===== src/rtl/photocell_frontend.sv =====
// Photocell front end: per-channel synchroniser, debouncer and passage-qualifying FSM
// that produces single-cycle customer events and sticky stuck-beam flags.

module photocell_channel #(
    parameter int unsigned DEB       = 4,
    parameter int unsigned MIN_BLOCK = 8,
    parameter int unsigned STUCK     = 1024
) (
    input  logic clk,
    input  logic reset_n,
    input  logic raw,
    input  logic fault_clr,
    output logic pulse,
    output logic stuck
);

    localparam int unsigned DEB_W = $clog2(DEB) + 1;
    localparam int unsigned DUR_W = $clog2(STUCK) + 1;

    typedef enum logic [1:0] {
        ST_CLEAR   = 2'd0,
        ST_BLOCKED = 2'd1,
        ST_STUCK   = 2'd2
    } state_t;

    logic [1:0]       sync_q;
    logic [DEB_W-1:0] deb_cnt_q;
    logic             deb_lvl_q;

    state_t           state_q, state_n;
    logic [DUR_W-1:0] dur_q, dur_n;
    logic             pulse_n;
    logic             stuck_set;
    logic             stuck_n;

    // Two-flop synchroniser for the asynchronous beam input
    always_ff @(posedge clk or negedge reset_n) begin
        if (!reset_n) begin
            sync_q <= 2'b00;
        end else begin
            sync_q <= {sync_q[0], raw};
        end
    end

    // Debounced level flips only after DEB consecutive disagreeing samples
    always_ff @(posedge clk or negedge reset_n) begin
        if (!reset_n) begin
            deb_cnt_q <= '0;
            deb_lvl_q <= 1'b0;
        end else if (sync_q[1] == deb_lvl_q) begin
            deb_cnt_q <= '0;
        end else if (deb_cnt_q == DEB_W'(DEB - 1)) begin
            deb_lvl_q <= ~deb_lvl_q;
            deb_cnt_q <= '0;
        end else begin
            deb_cnt_q <= deb_cnt_q + DEB_W'(1);
        end
    end

    always_ff @(posedge clk or negedge reset_n) begin
        if (!reset_n) begin
            state_q <= ST_CLEAR;
            dur_q   <= '0;
            pulse   <= 1'b0;
            stuck   <= 1'b0;
        end else begin
            state_q <= state_n;
            dur_q   <= dur_n;
            pulse   <= pulse_n;
            stuck   <= stuck_n;
        end
    end

    // Passage qualification; the blocked duration equals debounced-blocked cycles
    always_comb begin
        state_n   = state_q;
        dur_n     = dur_q;
        pulse_n   = 1'b0;
        stuck_set = 1'b0;
        unique case (state_q)
            ST_CLEAR: begin
                if (deb_lvl_q) begin
                    state_n = ST_BLOCKED;
                    dur_n   = DUR_W'(1);
                end
            end
            ST_BLOCKED: begin
                if (!deb_lvl_q) begin
                    state_n = ST_CLEAR;
                    pulse_n = (dur_q >= DUR_W'(MIN_BLOCK));
                end else if (dur_q == DUR_W'(STUCK - 1)) begin
                    state_n   = ST_STUCK;
                    dur_n     = dur_q + DUR_W'(1);
                    stuck_set = 1'b1;
                end else begin
                    dur_n = dur_q + DUR_W'(1);
                end
            end
            ST_STUCK: begin
                if (!deb_lvl_q) begin
                    state_n = ST_CLEAR;
                end
            end
            default: begin
                state_n = ST_CLEAR;
            end
        endcase
        // A new stuck condition takes priority over a simultaneous clear
        stuck_n = stuck_set | (stuck & ~fault_clr);
    end

endmodule

module photocell_frontend #(
    parameter int unsigned DEB       = 4,
    parameter int unsigned MIN_BLOCK = 8,
    parameter int unsigned STUCK     = 1024
) (
    input  logic clk,
    input  logic reset_n,
    input  logic pc_start_raw,
    input  logic pc_end_raw,
    input  logic fault_clr,
    output logic int_start,
    output logic int_end,
    output logic stuck_start,
    output logic stuck_end
);

    photocell_channel #(
        .DEB       (DEB),
        .MIN_BLOCK (MIN_BLOCK),
        .STUCK     (STUCK)
    ) u_start (
        .clk       (clk),
        .reset_n   (reset_n),
        .raw       (pc_start_raw),
        .fault_clr (fault_clr),
        .pulse     (int_start),
        .stuck     (stuck_start)
    );

    photocell_channel #(
        .DEB       (DEB),
        .MIN_BLOCK (MIN_BLOCK),
        .STUCK     (STUCK)
    ) u_end (
        .clk       (clk),
        .reset_n   (reset_n),
        .raw       (pc_end_raw),
        .fault_clr (fault_clr),
        .pulse     (int_end),
        .stuck     (stuck_end)
    );

endmodule


===== config.mk =====
export PLATFORM = asap7
export DESIGN_NAME = photocell_frontend
export DESIGN_NICKNAME = d
export VERILOG_FILES = /design/src/rtl/photocell_frontend.sv
export SDC_FILE = /design/constraint.sdc
export NUM_CORES = 1
export LEC_CHECK = 0
export ABC_CLOCK_PERIOD_IN_PS = 190
export BUFFER_PORTS_ARGS = -buffer_cell BUFx2_ASAP7_75t_R
export CORE_MARGIN = 1
export CORE_UTILIZATION = 30
export CORNER = BC
export CTS_BUF_LIST = BUFx16f_ASAP7_75t_R
export DETAILED_ROUTE_END_ITERATION = 10
export PLACE_DENSITY = 0.46
export RECOVER_POWER = 100
export SLEW_MARGIN = 20
export SYNTH_ARGS = -nofsm -noshare
export SYNTH_HDL_FRONTEND = slang
export SYNTH_SLANG_ARGS = --single-unit

===== constraint.sdc =====
# times in ps, capacitances in fF
create_clock -name clk -period 190 [get_ports clk]
set_clock_uncertainty 20 [all_clocks]
set_input_delay 28.5 -clock clk [delete_from_list [all_inputs] [get_ports clk]]
set_output_delay 28.5 -clock clk [all_outputs]
set_load 1 [all_outputs]

==> results of run 1 <==
synthesized netlist by cell type (3+ instances only):
cell type	count
BUFx2	3
XOR2x2	8
OR3x1	12
NAND2x1	4
OR2x2	5
AND2x2	9
INVx1	27
OA21x2	4
OR5x1	5
AND3x1	9
OAI21x1	10
DFFASRHQNx1	42
NOR2x1	5
AOI21x1	5
AND4x1	4
OR4x1	11
OA211x2	7
logic make-up (layout without fill, tap and decap cells):
| group | after synthesis | in the layout | share of synthesized area |
|---|---|---|---|
| AND/OR/NAND/NOR | 69 | 69 | 0.229 |
| flip-flops | 42 | 42 | 0.556 |
| buffers and inverters | 31 | 86 | 0.0539 |
| AO/OA/AOI/OAI | 29 | 29 | 0.115 |
| XOR/XNOR | 8 | 8 | 0.0448 |
| other | 1 | 42 | 0.00153 |
metrics by stage:
| step | total power (W) | std cells | setup slack, ps |
|---|---|---|---|
| after floorplan | 0.000713 | 221 | -18.8 |
| after global placement | 0.000833 | 324 | -12.6 |
| after detailed placement | 0.000831 | 324 | -13.1 |
| after CTS | 0.00123 | 343 | -7.97 |
| after global routing | 0.00127 | 346 | -11.7 |
| final | 0.00122 | 346 | -8.65 |
layer usage:
| metal | share of wire | routed length [um] | vias up | GRT usage |
|---|---|---|---|---|
| M3 | 0.47 | 230 | 55 | 0.0853 |
| M2 | 0.45 | 222 | 1091 | 0.115 |
| M5 | 0.020 | 10 | 0 | 0.0160 |
| M6 | 0 | 0 | 0 | 0 |
| M4 | 0.053 | 26 | 8 | 0.0164 |
| M1 | - | - | 767 | - |
| M7 | 0 | 0 | - | 0 |
area by class of cell:
type,instances,area [um^2],share of cell area
flip-flops and latches,42,15.9,0.416
multi-input cells,106,11.2,0.292
repair buffers,51,4.24,0.111
well taps,70,2.04,0.0534
tie cells,42,1.84,0.0480
clock buffers,5,1.60,0.0419
inverters,27,1.18,0.0309
clock inverters,3,0.248,0.00648
state kept, by name (all words and copies together) (netlist names), 2 cells and up:
signal,flops
u_start.sync_q,2
u_end.dur_q,11
u_end.sync_q,2
u_end.state_q,2
u_end.deb_cnt_q,3
u_start.state_q,2
u_start.deb_cnt_q,3
u_start.dur_q,11
timing repair:
item                                    in CTS  in global routing
gates resized for setup                      0                  2
endpoints found under the setup margin       5                 14
hold endpoints to repair                    46                  0
setup buffers                                2                  3
pin swaps                                    6                  5
hold buffers                                 9                  0
power breakdown:
group          internal [W]  switching [W]
logic              0.000236       0.000192
clock network      0.000248       0.000144
registers          0.000341      0.0000626
worst paths after layout:
check | slack [ps] | start | end
max in group asynchronous | 99 | reset_n | u_end.state_q[0]$_DFFE_PN0P_
setup / recovery | -9 | u_start.dur_q[3]$_DFFE_PN0P_ | u_start.dur_q[9]$_DFFE_PN0P_
hold / removal | 8 | fault_clr | u_start.stuck$_DFF_PN0_
min in group asynchronous | 25 | reset_n | u_start.dur_q[4]$_DFFE_PN0P_
setup reg to reg | -9 | u_start.dur_q[3]$_DFFE_PN0P_ | u_start.dur_q[9]$_DFFE_PN0P_
hold reg to reg | 11 | u_end.sync_q[0]$_DFF_PN0_ | u_end.sync_q[1]$_DFF_PN0_
worst reg2reg max path, stage delays in order (launching register included):
cell and delay, ps:
DFFASRHQNx1 42, OR4x2 38, OR5x1 44, XOR2x2 29, AND2x4 13
==> flow_metrics.py, run 1 <==
metrics = {
    "outcome": {
        "status": "finished with violations",
        "violations": "setup timing",
    },
    "timing": {
        "maxSlewViolCount": 0,
        "setup_ws_ps": -8.65,
        "fin_tns_setup_ps": -31.3,
        "setup_violations": 6,
        "relSlewSlack": 0.576,
        "max_freq_mhz": 5030,
        "final.period_utilization": 1.05,
        "period_minus_slack_ps": 199,
        "hold_viol_final": 0,
        "rsz0062_at_grt": "yes",
        "hold_ws_ps": 7.56,
        "tightest_slew_ps": 136,
    },
    "floorplan": {
        "core_um2": 91.9,
        "rows": 35,
        "dieArea_um2": 139,
        "die_width_um": 11.8,
        "io_pins": 9,
        "initial_core_util": 0.312,
        "die_h_um": 11.8,
    },
    "power_and_ir_drop": {
        "power.density_mw_per_mm2": 32000,
        "p_leak_nw": 20.0,
        "irDropWorstVdd_uv": 7920,
    },
    "clock_tree": {
        "cts_tree": "built",
        "cts_buffers": 5,
        "clock-sinks": 42,
        "cts-root-buf": "BUFx16f",
        "insertion_delay_ps": 33,
        "clkSlewWorstSetupHoldPaths_ps": 9,
        "clk_path_buf_depth": 2,
        "htree_levels": 2,
    },
    "logic_synthesis": {
        "netlist_instances": 180,
        "synth_largest_area_cell": "DFFASRHQNx1",
        "synth_cell_types": 25,
        "syn-cell-area_um2": 28.7,
        "yosysWarnings": 1,
        "synthTopCellsByArea": "DFFASRHQNx1, XOR2x2, INVx1, OAI21x1, OR4x1",
        "async_flop_share": 1.00,
        "synth_ff_type": "DFFASRHQNx1",
        "synth-seq-area-share": 0.556,
        "postSynthAreaPerCell_um2": 0.159,
        "ys_ff_latch": 42,
        "synth_top_area_share": 0.556,
    },
    "place": {
        "place_area_um2": 35.4,
        "io_buffers": 8,
        "finalWeightedCongestion": 0.520,
        "dp_hpwl_um": 341,
    },
    "global_routing": {
        "grt_pass1_vias": 1824,
        "track_usage": 0.0471,
        "grt_pass1_wl_um": 836,
        "grt_max_degree": 43,
        "grt.overflow.total": 0,
    },
    "cells_and_area": {
        "stdcell_area_um2": 38.2,
        "area_growth_syn_to_layout_pct": 33.5,
        "final_cell_mix": "DFFASRHQNx1, TIEHIx1, BUFx3",
        "fillers": 485,
        "fin_nets": 280,
        "final_util": 0.416,
        "antenna_cells": 0,
        "final_layout_size_suffix_gt1_frac": 0.351,
    },
    "setup_path": {
        "cp_slowest_stage_delay_ps": 44,
        "required_ps": 189,
        "worst-path-buf-inv": 0,
        "rr_worst_depth": 4,
        "crit_family": "simple AND/OR/NAND/NOR gates",
        "worstPathMaxFanout": 4,
        "cp-end-kind": "register",
        "cp-start-kind": "register",
        "path_cells": "OR4x2 -> OR5x1 -> XOR2x2 -> AND2x4",
        "crit_slowest_cell": "OR5x1",
        "critPathKind": "register to register",
        "critPathArrivalTime_ps": 198,
        "cp.depth": 4,
    },
    "drt": {
        "vias": 1921,
        "drt_iter0_markers": 44,
        "wire_per_inst_um": 1.42,
        "postRouteAntennaNets": 0,
        "wl_um": 490,
        "first_pass_iters": 3,
        "viasPerCell": 5.55,
        "drc_errors": 0,
    },
    "min_path": {
        "hold_class": "primary input to register",
        "holdPathStages": 4,
    },
    "job": {
        "cap_violations": 0,
    },
}
(Power assumes the default switching activity.)
==> run 2: changes to the inputs <==
- ABC_AREA: not set -> 0
- CELL_PAD_IN_SITES_DETAIL_PLACEMENT: not set -> 0
- CELL_PAD_IN_SITES_GLOBAL_PLACEMENT: not set -> 1
- PLACE_DENSITY: 0.46 -> 0.53
- REMOVE_ABC_BUFFERS: not set -> 1
==> run 2 against run 1 <==
  * The flow still finishes with violations (setup timing)
  * Utilization is essentially flat
  * Non-clock buffer count increased by 1
  * Global-route usage about the same
  * Count of clock-buffer cells in the layout unchanged
  * Clock power shrank 4%
  * Critical path depth unchanged
  * Sequential share of layout area about the same
  * Critical endpoint is now u_end.dur_q[7]$_DFFE_PN0P_
==> flow_metrics.py, run 2 (synthesis gave the netlist of run 1 again) <==
metrics = {
    "power_and_ir_drop": {
        "p_clk_frac": 0.315,
        "p_sw_w": 0.000387,
        "design_power_total_w": 0.00120,
        "internal-power_w": 0.000815,
        "switching_share": 0.322,
        "irDropWorstVdd_uv": 9260,
        "combPwrFrac": 0.347,
        "p_leak_nw": 20.0,
        "seqPwrFrac": 0.338,
        "power.density_mw_per_mm2": 31500,
    },
    "floorplan": {
        "die_h_um": 11.8,
        "rows": 35,
        "initial_core_util": 0.312,
        "io_pins": 9,
        "core_um2": 91.9,
        "dieArea_um2": 139,
        "die_width_um": 11.8,
    },
    "setup_path": {
        "cp-start-kind": "register",
        "critPathArrivalTime_ps": 190,
        "cp-startpoint": "u_end.dur_q[1]$_DFFE_PN0P_",
        "required_ps": 187,
        "r2r_start": "u_end.dur_q[1]$_DFFE_PN0P_",
        "cp-end-kind": "register",
        "critPathKind": "register to register",
        "worstPathMaxFanout": 3,
    },
    "outcome": {
        "violations": "setup timing",
        "status": "finished with violations",
    },
    "clock_tree": {
        "clock-sinks": 42,
        "cts_buffers": 5,
        "clkSlewWorstSetupHoldPaths_ps": 8,
        "htree_levels": 2,
        "insertion_delay_ps": 32,
        "clk_path_buf_depth": 2,
        "cts_tree": "built",
        "cts-root-buf": "BUFx16f",
    },
    "drt": {
        "drt_iter0_markers": 58,
        "wire_per_inst_um": 1.38,
        "first_pass_iters": 2,
        "viasPerCell": 5.58,
        "postRouteAntennaNets": 0,
        "wl_um": 480,
        "vias": 1936,
        "drc_errors": 0,
    },
    "place": {
        "dp.cells": 323,
        "finalWeightedCongestion": 0.504,
        "dp_hpwl_um": 343,
        "io_buffers": 8,
    },
    "cells_and_area": {
        "fin_cells": 347,
        "fin_nets": 281,
        "final_util": 0.416,
        "antenna_cells": 0,
        "area_growth_syn_to_layout_pct": 33.3,
        "fillers": 484,
        "reg_top3": "u_end.dur_q x11, u_start.dur_q x11",
        "final_cell_mix": "DFFASRHQNx1, TIEHIx1, BUFx3",
        "final_layout_size_suffix_gt1_frac": 0.347,
    },
    "timing": {
        "max_freq_mhz": 5190,
        "setup_ws_ps": -2.79,
        "rsz0062_at_grt": "yes",
        "maxSlewViolCount": 0,
        "period_minus_slack_ps": 193,
        "final.period_utilization": 1.01,
        "hold_viol_final": 0,
        "relSlewSlack": 0.548,
        "tightest_slew_ps": 145,
        "setup_violations": 4,
    },
    "min_path": {
        "hold_class": "primary input to register",
        "min_from": "fault_clr",
    },
    "global_routing": {
        "track_usage": 0.0467,
        "grt_max_degree": 43,
        "grt.overflow.total": 0,
        "grt_pass1_vias": 1821,
        "grt_pass1_wl_um": 829,
    },
    "job": {
        "cap_violations": 0,
    },
}
run 2: area by class of cell:
| class | count | area [um^2] | area share |
|---|---|---|---|
| clock buffers | 5 | 1.60 | 0.0420 |
| clock inverters | 3 | 0.160 | 0.00420 |
| inverters | 27 | 1.18 | 0.0309 |
| multi-input cells | 106 | 11.2 | 0.292 |
| flip-flops and latches | 42 | 15.9 | 0.417 |
| well taps | 70 | 2.04 | 0.0534 |
| tie cells | 42 | 1.84 | 0.0481 |
| repair buffers | 52 | 4.30 | 0.113 |
run 2: path summary, 6_finish.rpt:
kind                                                endpoint  slack, ps  cells past startpoint
worst min-delay path                   u_end.stuck$_DFF_PN0_          7                      4
worst min register to register     u_end.sync_q[1]$_DFF_PN0_         11                      1
min in group asynchronous        u_start.sync_q[0]$_DFF_PN0_         24                      3
worst max-delay path              u_end.dur_q[7]$_DFFE_PN0P_         -3                      4
max in group asynchronous       u_end.deb_cnt_q[1]$_DFF_PN0_         93                      3
worst max register to register    u_end.dur_q[7]$_DFFE_PN0P_         -3                      4
run 2: worst max-delay path, cell delays in order (launching register included):
cell         delay, ps
DFFASRHQNx1         43
OR4x1               32
OR5x1               43
XOR2x2              27
AND2x2              14
run 2: what timing repair did:
| action | 4_1_cts | 5_1_grt |
|---|---|---|
| pin swaps | 12 | 8 |
| endpoints found under the setup margin | 11 | 10 |
| gates resized for setup | 1 | 0 |
| endpoints found under the hold margin | 46 | 0 |
| hold buffers | 9 | 0 |
| setup buffers | 6 | 1 |
run 2: per-stage QoR:
stage	setup TNS, ps	setup WS (ps)	area, um^2	hold slack (ps)
floorplan	-71.9	-20.5	30.1	-8.40
global placement	-67.5	-14.3	35.3	9.66
detailed placement	-72.0	-15.3	35.3	9.73
CTS	-12.4	-4.98	38.2	2.64
global route	-25.7	-6.68	38.2	6.55
finish	-7.78	-2.79	38.2	6.79
run 2: power groups by stage:
stage	Sequential, W	Combinational (W)	Clock [W]
4_1_cts	0.000408	0.000417	0.000383
3_5_place_dp	0.000415	0.000401	0
6_report	0.000407	0.000417	0.000379
3_3_place_gp	0.000415	0.000403	0
5_1_grt	0.000412	0.000437	0.000397
2_1_floorplan	0.000433	0.000273	0
run 2: metal layers:
layer	vias to the layer above	wire (um)	GRT usage	part of all wire
M7	-	0	0	0
M2	1110	204	0.103	0.43
M1	769	-	-	-
M6	0	0	0	0
M3	44	247	0.0968	0.51
M4	13	19	0.0143	0.040
M5	0	10	0.0136	0.021
==> run 3: changes to the inputs <==
- ABC_AREA: 0 -> 1
==> run 3 against run 2 <==
  * The flow finishes with violations (hold timing)
  * Clock power grew 1%
  * Global-route usage shrank 0.20 points
  * Sequential share of layout area shrank 2.1 points
  * Sequential cell count is the same
  * Utilization shrank 2.4 points
  * Synthesized cell count grew 17%
  * Critical path type unchanged
  * Highest routed layer unchanged
==> flow_metrics.py, run 3 <==
metrics = {
    "floorplan": {
        "die_h_um": 12.3,
        "dieArea_um2": 152,
        "rows": 37,
        "initial_core_util": 0.312,
        "io_pins": 9,
        "core_um2": 102,
        "die_width_um": 12.3,
    },
    "place": {
        "dp_hpwl_um": 393,
        "dp.cells": 351,
        "finalWeightedCongestion": 0.495,
        "io_buffers": 8,
        "preCtsSetupSlack_ps": 9.10,
    },
    "clock_tree": {
        "clock-sinks": 42,
        "clk_path_buf_depth": 2,
        "cts_buffers": 5,
        "cts_setup_buffers": 0,
        "cts_resized": 0,
        "htree_levels": 2,
        "insertion_delay_ps": 31,
        "cts-root-buf": "BUFx16f",
        "cts_tree": "built",
        "clkSlewWorstSetupHoldPaths_ps": 10,
    },
    "setup_path": {
        "path_cells": "NOR2x2 -> NAND3x2 -> INVx1 -> NAND2x1 -> AND3x2",
        "critPathArrivalTime_ps": 180,
        "critPathKind": "register to register",
        "worst-path-buf-inv": 1,
        "r2r_start": "u_end.dur_q[1]$_DFFE_PN0P_",
        "cp-end-kind": "register",
        "cp.depth": 5,
        "cp-start-kind": "register",
        "rrSetupSlack_ps": 7,
        "crit_family": "simple AND/OR/NAND/NOR gates",
        "cp_slowest_stage_delay_ps": 51,
        "required_ps": 187,
        "crit_slowest_cell": "DFFASRHQNx1",
        "rr_worst_depth": 5,
        "r2r_end": "u_end.dur_q[4]$_DFFE_PN0P_",
        "worstPathMaxFanout": 5,
    },
    "cells_and_area": {
        "final_cell_mix": "DFFASRHQNx1, TIEHIx1, NAND2x1",
        "multiInputGateArea_um2": 14.3,
        "fin_cells": 367,
        "fin_nets": 297,
        "area_growth_syn_to_layout_pct": 25.6,
        "final_layout_size_suffix_gt1_frac": 0.253,
        "final_util": 0.392,
        "reg_top3": "u_end.dur_q x11, u_start.dur_q x11",
        "register_area_um2": 15.9,
        "fillers": 528,
        "antenna_cells": 0,
    },
    "drt": {
        "drc_errors": 0,
        "vias": 1938,
        "viasPerCell": 5.28,
        "postRouteAntennaNets": 0,
        "first_pass_iters": 3,
        "wl_um": 515,
        "drt_iter0_markers": 41,
        "wire_per_inst_um": 1.40,
    },
    "logic_synthesis": {
        "synth_cell_types": 28,
        "ys_top_cells_by_count": "DFFASRHQNx1, NAND2x1, INVx1",
        "async_flop_share": 1.00,
        "syn-cell-area_um2": 32.0,
        "yosysWarnings": 1,
        "postSynthAreaPerCell_um2": 0.152,
        "synth_ff_type": "DFFASRHQNx1",
        "synth_top_area_share": 0.497,
        "netlist_instances": 211,
        "yosysMostFrequentCell": "DFFASRHQNx1",
        "ys_ff_latch": 42,
        "synthTopCellsByArea": "DFFASRHQNx1, NAND2x1, NOR2x1, AOI21x1, AND3x1",
        "synth_largest_area_cell": "DFFASRHQNx1",
        "synth-seq-area-share": 0.497,
    },
    "power_and_ir_drop": {
        "combPwrFrac": 0.379,
        "irDropWorstVdd_uv": 10100,
        "power.density_mw_per_mm2": 30800,
        "p_clk_frac": 0.310,
        "p_sw_w": 0.000462,
        "p_leak_nw": 19.0,
        "seqPwrFrac": 0.311,
        "internal-power_w": 0.000777,
        "switching_share": 0.373,
    },
    "timing": {
        "tightest_slew_ps": 76.5,
        "rsz0062_at_grt": "no",
        "setup_violations": 0,
        "final.period_utilization": 0.963,
        "maxSlewViolCount": 0,
        "hold_ws_ps": -0.415,
        "setup_ws_ps": 7.06,
        "period_minus_slack_ps": 183,
        "hold_viol_final": 4,
        "max_freq_mhz": 5470,
        "relSlewSlack": 0.761,
        "fin_tns_setup_ps": 0,
    },
    "global_routing": {
        "grt_pass1_vias": 1896,
        "grt_max_degree": 22,
        "grt_pass1_wl_um": 874,
        "grt.overflow.total": 0,
        "track_usage": 0.0447,
    },
    "job": {
        "cap_violations": 0,
    },
    "min_path": {
        "hold_class": "primary input to async pin",
    },
    "outcome": {
        "status": "finished with violations",
        "violations": "hold timing",
    },
}
-- run 3: cell types whose count changed after synthesis, sizes merged, moves of 5 or more --
cell,before,now
NAND2,4,34
NOR2,5,27
OR4,12,2
OR3,12,3
OA211,7,0
AOI21,5,11
INV,27,33
AND3,10,15
NAND3,0,5
OR2,5,0
OR5,5,0
-- run 3: worst max path at each step --
stage | start | slack [ps] | to
after floorplan | u_start.deb_lvl_q$_DFFE_PN0P_ | -9 | u_start.dur_q[1]$_DFFE_PN0P_
after global placement | u_end.dur_q[1]$_DFFE_PN0P_ | 12 | u_end.dur_q[4]$_DFFE_PN0P_
after detailed placement | u_end.dur_q[1]$_DFFE_PN0P_ | 9 | u_end.dur_q[4]$_DFFE_PN0P_
after CTS | u_end.dur_q[1]$_DFFE_PN0P_ | 8 | u_end.dur_q[4]$_DFFE_PN0P_
after global routing | u_end.dur_q[1]$_DFFE_PN0P_ | 2 | u_end.dur_q[4]$_DFFE_PN0P_
final | u_end.dur_q[1]$_DFFE_PN0P_ | 7 | u_end.dur_q[4]$_DFFE_PN0P_
-- run 3: area by class of cell --
class / instances / share of cell area
Tie cell: 42 / 0.0457
Tap cell: 74 / 0.0537
Timing Repair Buffer: 34 / 0.0664
Sequential cell: 42 / 0.396
Multi-Input combinational cell: 134 / 0.356
Clock buffer: 5 / 0.0399
Clock inverter: 3 / 0.00471
Inverter: 33 / 0.0381
-- run 3: logic make-up (layout without fill, tap and decap cells) --
logic type | count (synthesis) | after routing | share of synthesized area
simple gates | 97 | 97 | 0.311
flops | 42 | 42 | 0.497
buf+inv | 34 | 75 | 0.0528
compound gates | 32 | 32 | 0.113
xor+xnor | 5 | 5 | 0.0250
other cells | 1 | 42 | 0.00137
-- run 3: power by group through the flow --
stage	Clock, W	Sequential [W]	Combinational (W)
finish	0.000383	0.000385	0.000470
global route	0.000399	0.000390	0.000498
CTS	0.000391	0.000389	0.000491
detailed placement	0	0.000392	0.000486
global placement	0	0.000393	0.000486
floorplan	0	0.000399	0.000357
-- run 3: worst reg2reg max path: stages, from the launching register on --
cell,delay (ps)
DFFASRHQNx1,51
NOR2x2,24
NAND3x2,28
INVx1,11
NAND2x1,12
AND3x2,22
-- run 3: stage by stage --
stage               instance area [um^2]  total power, W  hold slack, ps
floorplan                           33.7        0.000756           -8.40
global placement                    38.1        0.000879            9.61
detailed placement                  38.1        0.000878            9.88
CTS                                 40.4         0.00127           0.108
global route                        40.2         0.00129           0.659
finish                              40.2         0.00124          -0.415
-- run 3: metal layers --
layer	up-vias	wire, um	global-route usage
M7	-	0	0
M6	0	0	0
M5	0	10	0.0101
M4	14	16	0.0127
M3	41	273	0.0940
M2	1097	215	0.101
M1	786	-	-
-- run 3: what timing repair did --
item,in CTS,in global routing
endpoints found under the hold margin,23,1
endpoints found under the setup margin,0,0
hold buffers,7,1
